`config.mk`:
```
export PLATFORM = asap7
export DESIGN_NAME = move_sequencer_flat
export DESIGN_NICKNAME = d
export VERILOG_FILES = /design/src/rtl/move_sequencer_if.sv /design/src/rtl/move_sequencer.sv /design/src/flat_wrapper.sv
export SDC_FILE = /design/constraint.sdc
export NUM_CORES = 1
export LEC_CHECK = 0
export BUFFER_PORTS_ARGS = -buffer_cell BUFx4_ASAP7_75t_R
export CORE_MARGIN = 1.2
export CORE_UTILIZATION = 39
export CORNER = TC
export CTS_BUF_LIST = BUFx16f_ASAP7_75t_R
export DETAILED_ROUTE_END_ITERATION = 8
export GPL_TIMING_DRIVEN = 0
export SLEW_MARGIN = 20
export SYNTH_ARGS = -nofsm -noshare
export SYNTH_HDL_FRONTEND = slang
export SYNTH_SLANG_ARGS = --single-unit
```
`constraint.sdc`:
```
# times in ps, capacitances in fF
create_clock -name clk -period 300 [get_ports clk]
set_input_delay 30 -clock clk [delete_from_list [all_inputs] [get_ports clk]]
set_output_delay 30 -clock clk [all_outputs]
set_load 1 [all_outputs]
```
`src/rtl/move_sequencer_if.sv`:
```
// Instruction stream and register-bank transfer bus for move_sequencer.
// master = the sequencer itself, slave = fetch / register-bank side.
interface move_sequencer_if;
  logic        instr_valid;
  logic        instr_ready;
  logic [15:0] instr;
  logic        hold;
  logic [3:0]  from_addr;
  logic [3:0]  to_addr;
  logic        enable;
  logic [15:0] input_reg;
  logic        halted;
  logic        illegal;

  modport master (
    input  instr_valid,
    input  instr,
    input  hold,
    output instr_ready,
    output from_addr,
    output to_addr,
    output enable,
    output input_reg,
    output halted,
    output illegal
  );

  modport slave (
    output instr_valid,
    output instr,
    output hold,
    input  instr_ready,
    input  from_addr,
    input  to_addr,
    input  enable,
    input  input_reg,
    input  halted,
    input  illegal
  );
endinterface

```
`src/rtl/move_sequencer.sv`:
```
// Instruction-driven transfer master: decodes MOV/LDI/BLK/HALT words into
// register-bank from_addr/to_addr/enable cycles and drives the immediate.
module move_sequencer #(
  parameter logic [3:0] INPUT_SRC = 4'h0
) (
  input logic           clk,
  input logic           rst_n,
  move_sequencer_if.master bus
);

  typedef enum logic [2:0] {
    FETCH,
    ISSUE,
    IMM,
    BLOCK,
    HALT
  } state_t;

  localparam logic [3:0] OP_NOP  = 4'd0;
  localparam logic [3:0] OP_MOV  = 4'd1;
  localparam logic [3:0] OP_LDI  = 4'd2;
  localparam logic [3:0] OP_BLK  = 4'd3;
  localparam logic [3:0] OP_HALT = 4'd4;

  state_t      state;
  logic        ready_q;
  logic        enable_q;
  logic [3:0]  from_q;
  logic [3:0]  to_q;
  logic [15:0] imm_q;
  logic        halted_q;
  logic        illegal_q;
  logic [3:0]  ldi_dst;
  logic [3:0]  blk_arg;
  logic [3:0]  blk_cnt;

  logic [3:0]  opcode;
  logic [3:0]  src;
  logic [3:0]  dst;
  logic [3:0]  arg;
  logic        accept;

  assign opcode = bus.instr[15:12];
  assign src    = bus.instr[11:8];
  assign dst    = bus.instr[7:4];
  assign arg    = bus.instr[3:0];

  // hold qualifies the registered ready/enable so that a held cycle can
  // neither complete a handshake nor perform a transfer.
  assign accept          = bus.instr_valid && ready_q && !bus.hold;
  assign bus.instr_ready = ready_q && !bus.hold;
  assign bus.enable      = enable_q && !bus.hold;
  assign bus.from_addr   = from_q;
  assign bus.to_addr     = to_q;
  assign bus.input_reg   = imm_q;
  assign bus.halted      = halted_q;
  assign bus.illegal     = illegal_q;

  always_ff @(posedge clk) begin
    if (!rst_n) begin
      state     <= FETCH;
      ready_q   <= 1'b0;
      enable_q  <= 1'b0;
      from_q    <= 4'h0;
      to_q      <= 4'h0;
      imm_q     <= 16'h0000;
      halted_q  <= 1'b0;
      illegal_q <= 1'b0;
      ldi_dst   <= 4'h0;
      blk_arg   <= 4'h0;
      blk_cnt   <= 4'h0;
    end else begin
      illegal_q <= 1'b0;
      // Under hold everything is frozen so the pending transfer is replayed
      // unchanged once hold drops.
      if (!bus.hold || state == HALT) begin
        case (state)
          FETCH: begin
            ready_q <= 1'b1;
            if (accept) begin
              case (opcode)
                OP_NOP: begin
                end
                OP_MOV: begin
                  state    <= ISSUE;
                  from_q   <= src;
                  to_q     <= dst;
                  enable_q <= 1'b1;
                  ready_q  <= 1'b0;
                end
                OP_LDI: begin
                  state   <= IMM;
                  ldi_dst <= dst;
                end
                OP_BLK: begin
                  state    <= BLOCK;
                  from_q   <= src;
                  to_q     <= dst;
                  blk_arg  <= arg;
                  blk_cnt  <= 4'h0;
                  enable_q <= 1'b1;
                  ready_q  <= 1'b0;
                end
                OP_HALT: begin
                  state    <= HALT;
                  halted_q <= 1'b1;
                  ready_q  <= 1'b0;
                end
                default: illegal_q <= 1'b1;
              endcase
            end
          end
          IMM: begin
            if (accept) begin
              state    <= ISSUE;
              imm_q    <= bus.instr;
              from_q   <= INPUT_SRC;
              to_q     <= ldi_dst;
              enable_q <= 1'b1;
              ready_q  <= 1'b0;
            end
          end
          ISSUE: begin
            state    <= FETCH;
            enable_q <= 1'b0;
            ready_q  <= 1'b1;
          end
          BLOCK: begin
            if (blk_cnt == blk_arg) begin
              state    <= FETCH;
              enable_q <= 1'b0;
              ready_q  <= 1'b1;
            end else begin
              blk_cnt <= blk_cnt + 4'd1;
              from_q  <= from_q + 4'd1;
              to_q    <= to_q + 4'd1;
            end
          end
          HALT: begin
            enable_q <= 1'b0;
            ready_q  <= 1'b0;
          end
          default: begin
            state    <= FETCH;
            enable_q <= 1'b0;
            ready_q  <= 1'b0;
          end
        endcase
      end
    end
  end

endmodule

```
`src/flat_wrapper.sv`:
```
// flat-port wrapper written by rule: the top's interface ports become plain ports
module move_sequencer_flat 
#(
  parameter logic [3:0] INPUT_SRC = 4'h0
)
  (clk, rst_n, bus_instr_valid, bus_instr, bus_hold, bus_instr_ready, bus_from_addr, bus_to_addr, bus_enable, bus_input_reg, bus_halted, bus_illegal);
  move_sequencer_if bus_i ();
  input logic clk;
  input logic rst_n;
  input wire logic [$bits(bus_i.instr_valid)-1:0] bus_instr_valid;
  input wire logic [$bits(bus_i.instr)-1:0] bus_instr;
  input wire logic [$bits(bus_i.hold)-1:0] bus_hold;
  output wire logic [$bits(bus_i.instr_ready)-1:0] bus_instr_ready;
  output wire logic [$bits(bus_i.from_addr)-1:0] bus_from_addr;
  output wire logic [$bits(bus_i.to_addr)-1:0] bus_to_addr;
  output wire logic [$bits(bus_i.enable)-1:0] bus_enable;
  output wire logic [$bits(bus_i.input_reg)-1:0] bus_input_reg;
  output wire logic [$bits(bus_i.halted)-1:0] bus_halted;
  output wire logic [$bits(bus_i.illegal)-1:0] bus_illegal;
  assign bus_i.instr_valid = bus_instr_valid;
  assign bus_i.instr = bus_instr;
  assign bus_i.hold = bus_hold;
  assign bus_instr_ready = bus_i.instr_ready;
  assign bus_from_addr = bus_i.from_addr;
  assign bus_to_addr = bus_i.to_addr;
  assign bus_enable = bus_i.enable;
  assign bus_input_reg = bus_i.input_reg;
  assign bus_halted = bus_i.halted;
  assign bus_illegal = bus_i.illegal;
  move_sequencer #(.INPUT_SRC(INPUT_SRC)) u_core (.clk(clk), .rst_n(rst_n), .bus(bus_i));
endmodule
```
==> results of run 1 <==
==> power by group through the flow <==
stage / logic [W] / registers (W) / clock network (W)
after floorplan: 0.0000232 / 0.000179 / 0
after global placement: 0.0000357 / 0.000179 / 0
after detailed placement: 0.0000358 / 0.000179 / 0
after CTS: 0.0000359 / 0.000175 / 0.000190
after global routing: 0.0000379 / 0.000174 / 0.000194
final: 0.0000363 / 0.000175 / 0.000188
==> repair_timing <==
item                                    4_1_cts  5_1_grt
endpoints found under the setup margin        0        7
setup buffers                                 0        4
gates resized for setup                       0        1
==> per-layer routing <==
layer	up-vias	part of all wire [%]	GRT usage, %
M7	-	0	0
M6	0	0	0
M5	0	3.7	2.035
M4	29	8.1	2.353
M3	154	45	12.48
M2	1506	43	15.09
M1	1116	-	-
==> area by class of cell <==
type / count / area, um^2 / share of cell area [%]
Buffer: 20 / 1.866 / 4.130
Clock buffer: 5 / 1.604 / 3.550
Clock inverter: 3 / 0.1895 / 0.4195
Inverter: 43 / 1.895 / 4.195
Multi-Input combinational cell: 181 / 20.15 / 44.60
Sequential cell: 43 / 12.54 / 27.75
Tap cell: 70 / 2.041 / 4.518
Timing Repair Buffer: 48 / 4.899 / 10.84
==> worst max-delay path: stages (launching register included) <==
cell      delay (ps)
DFFHQNx1          71
XNOR2x2           44
AND4x1            20
BUFx3             25
AO21x1            23
BUFx2             31
OR4x1             40
OA211x2           35
==> metrics by stage <==
step | power [W] | setup TNS, ps
after floorplan | 0.0002020 | 0
after global placement | 0.0002146 | -10.77
after detailed placement | 0.0002146 | -6.403
after CTS | 0.0004005 | 0
after global routing | 0.0004064 | 0
final | 0.0003988 | 0
==> cells by family (layout without fill, tap and decap cells) <==
| group | after synthesis | after routing | synth area share, % |
|---|---|---|---|
| simple gates | 88 | 88 | 23.17 |
| compound gates | 85 | 85 | 28.61 |
| buf+inv | 63 | 119 | 10.28 |
| flops | 43 | 43 | 34.41 |
| xor+xnor | 8 | 8 | 3.521 |
==> how the worst min path moves through the flow <==
stage | cells past startpoint | end | start
after CTS | 2 | u_core.bus.input_reg[12] | bus_instr[12]
after global placement | 2 | u_core.bus.halted | u_core.bus.halted
after detailed placement | 2 | u_core.bus.halted | u_core.bus.halted
after floorplan | 1 | u_core.bus.input_reg[0] | bus_instr[0]
after global routing | 2 | u_core.bus.input_reg[12] | bus_instr[12]
final | 2 | u_core.bus.input_reg[12] | bus_instr[12]
==> cell usage in the layout (no fill, tap or decap), types with 3 or more instances in the layout <==
| cell | netlist | layout |
|---|---|---|
| BUFx16f | 0 | 5 |
| AND3x1 | 7 | 7 |
| XNOR2x2 | 6 | 6 |
| DFFHQNx1 | 43 | 43 |
| NOR2x1 | 4 | 4 |
| OR4x1 | 5 | 5 |
| NAND2x1 | 33 | 33 |
| OR2x2 | 3 | 3 |
| OAI21x1 | 6 | 6 |
| BUFx4 | 0 | 44 |
| BUFx6f | 5 | 6 |
| OR3x1 | 8 | 8 |
| INVx1 | 43 | 43 |
| AND5x1 | 4 | 4 |
| AOI21x1 | 3 | 3 |
| AND2x2 | 7 | 7 |
| BUFx3 | 3 | 6 |
| BUFx2 | 12 | 12 |
| OA21x2 | 10 | 10 |
| AO21x1 | 13 | 13 |
| AO22x1 | 4 | 4 |
| OA211x2 | 35 | 35 |
| OA31x2 | 7 | 7 |
| AND4x1 | 8 | 8 |
==> impl_metrics.ini, run 1 <==
[power]
internal_power_w = 0.0003092
p_sw_share_pct = 22.46
switching_power_w = 0.00008957
p_comb_share_pct = 9.1
p_clk_share_pct = 47.1
vdd_drop_max_uv = 3205
p_per_area_nw_per_um2 = 8826
seq_power_share_pct = 43.8
p_leak_nw = 48.64

[sta]
fin_skew_ps = 2.628
grt_setup_unrepaired = false
tightest_slew_ps = 82.77
drv_slew = 0
setup_violations = 0
fin_crit_sh_pct = 99.08
clock.fmax_ghz = 3.364
whs_ps = 25.20
worst_slack_ps = 2.757
slew_headroom_pct = 74.14
period_minus_slack_ps = 297.2
finalHoldViolCount = 0

[drt]
via_count = 2805
routed_wl_um = 792
drt_iter0_drc = 38
wl_m3_um = 360
first_pass_iters = 4
wl_m2_um = 337
drc = 0
wire_per_inst_um = 1.918
detail-route-antenna-nets = 0
vias_per_cell = 6.792
m4WireLength_um = 64

[floorplan]
rows = 35
io_pins = 48
start_util_pct = 40.11
dieArea_um2 = 145.6
die_h_um = 12.07
die_w_um = 12.07
core-area_um2 = 90.83

[place]
place_area_um2 = 42.97
post-place-cells = 401
pre_cts_ws_ps = -2.121
dp_hpwl_um = 589.4
portBuffers = 44
globalplace.congestion = 0.5582

[setup_path]
cp.required_ps = 335
rrSetupSlack_ps = 3
r2r-start = u_core.blk_cnt[0]
crit_type = reg -> reg
timing.critical_path.to_type = flip-flop
critPathLaunch = u_core.blk_cnt[0]
reg2regPathDepth = 7
critPathLaunchType = flip-flop
r2r_end = u_core.bus.from_addr[0]
arrival_ps = 333
setup.worst_path.end = u_core.bus.from_addr[0]
crit_path_max_fanout = 8

[yosys]
synth_warnings = 1
synthFlopType = DFFHQNx1
syn_inst = 287
synth_top_area_share_pct = 34.41
synth_top_area_cell = DFFHQNx1
yosysSeqAreaShare_pct = 34.41
synth-async-reset-ratio_pct = 0
synth.distinct_cells = 36
synth_area_per_cell_um2 = 0.1270
ys_top_cells_by_area = DFFHQNx1 (34%), OA211x2 (11%), NAND2x1 (7.9%)
ys_seq_elements = 43
syn_area_um2 = 36.44
synth_common_cells = DFFHQNx1 (43), INVx1 (43), OA211x2 (35), NAND2x1 (33), AO21x1 (13)
synthesis.nets = 307

[global_routing]
first_global_vias = 2639
grt_use_total_pct = 6.541
grt_overflow = 0
grt_pass1_wl_um = 1253
grt_max_degree = 14

[cells_and_area]
fin_util_pct = 49.74
fillers = 491
finalInstanceArea_um2 = 45.18
final_nets = 362
drive_gt1_share_pct = 44.31
largest_register_ffs = 16
syn_to_final_growth_pct = 24.01
antenna_cells = 0
fin_cells = 413

[min_path]
hold_path_class = in -> reg

[run]
maxCapViolations = 0

[clocking]
root_buffer = BUFx16f
cts.clk_slew.worst_paths_ps = 12
clk_latency_ps = 41
ctsHoldBuffers = 0
htree_num_levels = 2
cts_buffer_depth = 2
cts_sinks = 43
cts_tree = done
cts_buffers = 5

[status]
status = complete, no violations
No activity file was read; power rests on OpenSTA's default activity.
==> run 2, diff against run 1 <==
--- a/config.mk
+++ b/config.mk
@@ -6,6 +6,7 @@
 export NUM_CORES = 1
 export LEC_CHECK = 0
 export BUFFER_PORTS_ARGS = -buffer_cell BUFx4_ASAP7_75t_R
+export CORE_ASPECT_RATIO = 1.75
 export CORE_MARGIN = 1.2
 export CORE_UTILIZATION = 39
 export CORNER = TC
==> impl_metrics.ini, run 2 (same netlist as run 1, synthesis figures left out) <==
[status]
status = complete, no violations

[floorplan]
die_h_um = 15.19
io_pins = 48
start_util_pct = 40.54
die_w_um = 9.706
core-area_um2 = 89.87
dieArea_um2 = 147.4
rows = 46

[setup_path]
crit_buf_inv = 2
cp.required_ps = 335
slowest_stage = DFFHQNx1
arrival_ps = 326
r2r-start = u_core.blk_cnt[0]
worstPathCellList = XNOR2x2, AND4x1, BUFx3, AO21x1, BUFx2, OR4x1, OA211x2
timing.critical_path.to_type = flip-flop
critPathLaunchType = flip-flop
crit_family = flip-flops
crit_path_max_fanout = 8
crit_type = reg -> reg
critPathLaunch = u_core.blk_cnt[0]
critPathMaxStageDelay_ps = 69

[power]
power_w = 0.0004004
p_leak_nw = 48.00
p_per_area_nw_per_um2 = 8783
vdd_drop_max_uv = 3675

[cells_and_area]
syn_to_final_growth_pct = 25.13
final_nets = 360
layout_common_cells = BUFx4 (44), DFFHQNx1 (43), INVx1 (42), OA211x2 (35), NAND2x1 (33)
largest_register_ffs = 16
antenna_cells = 0
final_common_cell = BUFx4
fin_cells = 433
drive_gt1_share_pct = 44.28

[sta]
fin_crit_sh_pct = 97.18
setup_violations = 0
fin_skew_ps = 2.461
slew_headroom_pct = 66.50
tightest_slew_ps = 107.2
grt_setup_unrepaired = false
clock.fmax_ghz = 3.430
period_minus_slack_ps = 291.5
finalHoldViolCount = 0
drv_slew = 0

[clocking]
cts_tree = done
cts_buffers = 5
cts_sinks = 43
cts_buffer_depth = 2
htree_num_levels = 2
cts.clk_slew.worst_paths_ps = 11
root_buffer = BUFx16f
clk_latency_ps = 41

[place]
globalplace.congestion = 0.5309
post-place-cells = 423
portBuffers = 44
dp_hpwl_um = 635.4

[global_routing]
grt_max_degree = 14
grt_pass1_wl_um = 1313
grt_overflow = 0
grt_use_total_pct = 6.947
first_global_vias = 2723

[min_path]
hold_path_class = in -> reg
worstHoldStart = bus_instr[12]

[drt]
wire_per_inst_um = 1.915
drt_iter0_drc = 55
wl_m2_um = 312
first_pass_iters = 3
detail-route-antenna-nets = 0
wl_m3_um = 447
via_count = 2806
vias_per_cell = 6.480
m4WireLength_um = 30
drc = 0
routed_wl_um = 829

[run]
maxCapViolations = 0
## run 2: area by class of cell
type | count | area [um^2]
plain buffers | 20 | 1.866
clock buffers | 5 | 1.604
clock inverters | 3 | 0.1895
fillers | 507 | 44.28
inverters | 43 | 1.895
multi-input cells | 181 | 20.15
flip-flops and latches | 43 | 12.54
well taps | 92 | 2.683
repair buffers | 46 | 4.666
## run 2: worst reg2reg max path: cells and delay by family (launching register included)
kind,cells,stage delay (ps)
AO/OA/AOI/OAI,2,59
buffers and inverters,2,56
AND/OR/NAND/NOR,2,59
XOR/XNOR,1,43
flip-flops,1,69
## run 2: final timing paths
path                              endpoint  slack, ps  cells after the start
setup / recovery   u_core.bus.from_addr[2]          8                      7
hold reg to reg          u_core.bus.halted         68                      2
setup reg to reg   u_core.bus.from_addr[2]          8                      7
hold / removal    u_core.bus.input_reg[12]         25                      2
## run 2: metal layers
layer,vias to the layer above,part of all wire (%),GRT usage [%]
M1,1112,-,-
M2,1551,38,13.43
M3,107,54,15.52
M4,36,3.6,1.639
M5,0,4.6,2.800
M6,0,0,0
M7,-,0,0
## run 2: per-stage QoR
step	area (um^2)	util, %	hold slack (ps)	TNS (ps)	worst slack [ps]
floorplan	36.44	-	49.40	0	23.45
global placement	43.61	48.52	67.80	-10.76	-3.187
detailed placement	43.61	48.52	67.55	-8.698	-2.552
CTS	45.40	50.52	24.08	0	1.638
global route	45.59	50.73	24.62	0	1.546
finish	45.59	50.73	25.38	0	8.473
## run 2: timing repair
item / CTS / global route
gates resized for setup: 0 / 1
setup endpoints to repair: 0 / 6
setup buffers: 0 / 2
hold buffers: 0 / 0
## run 2: where the power goes
part | internal [W] | total (W) | leakage (nW) | switching, W
Sequential | 0.000173 | 0.000175 | 9.42 | 0.00000124
Clock | 0.000118 | 0.000189 | 2.74 | 0.0000711
Combinational | 0.0000177 | 0.0000367 | 35.8 | 0.0000189
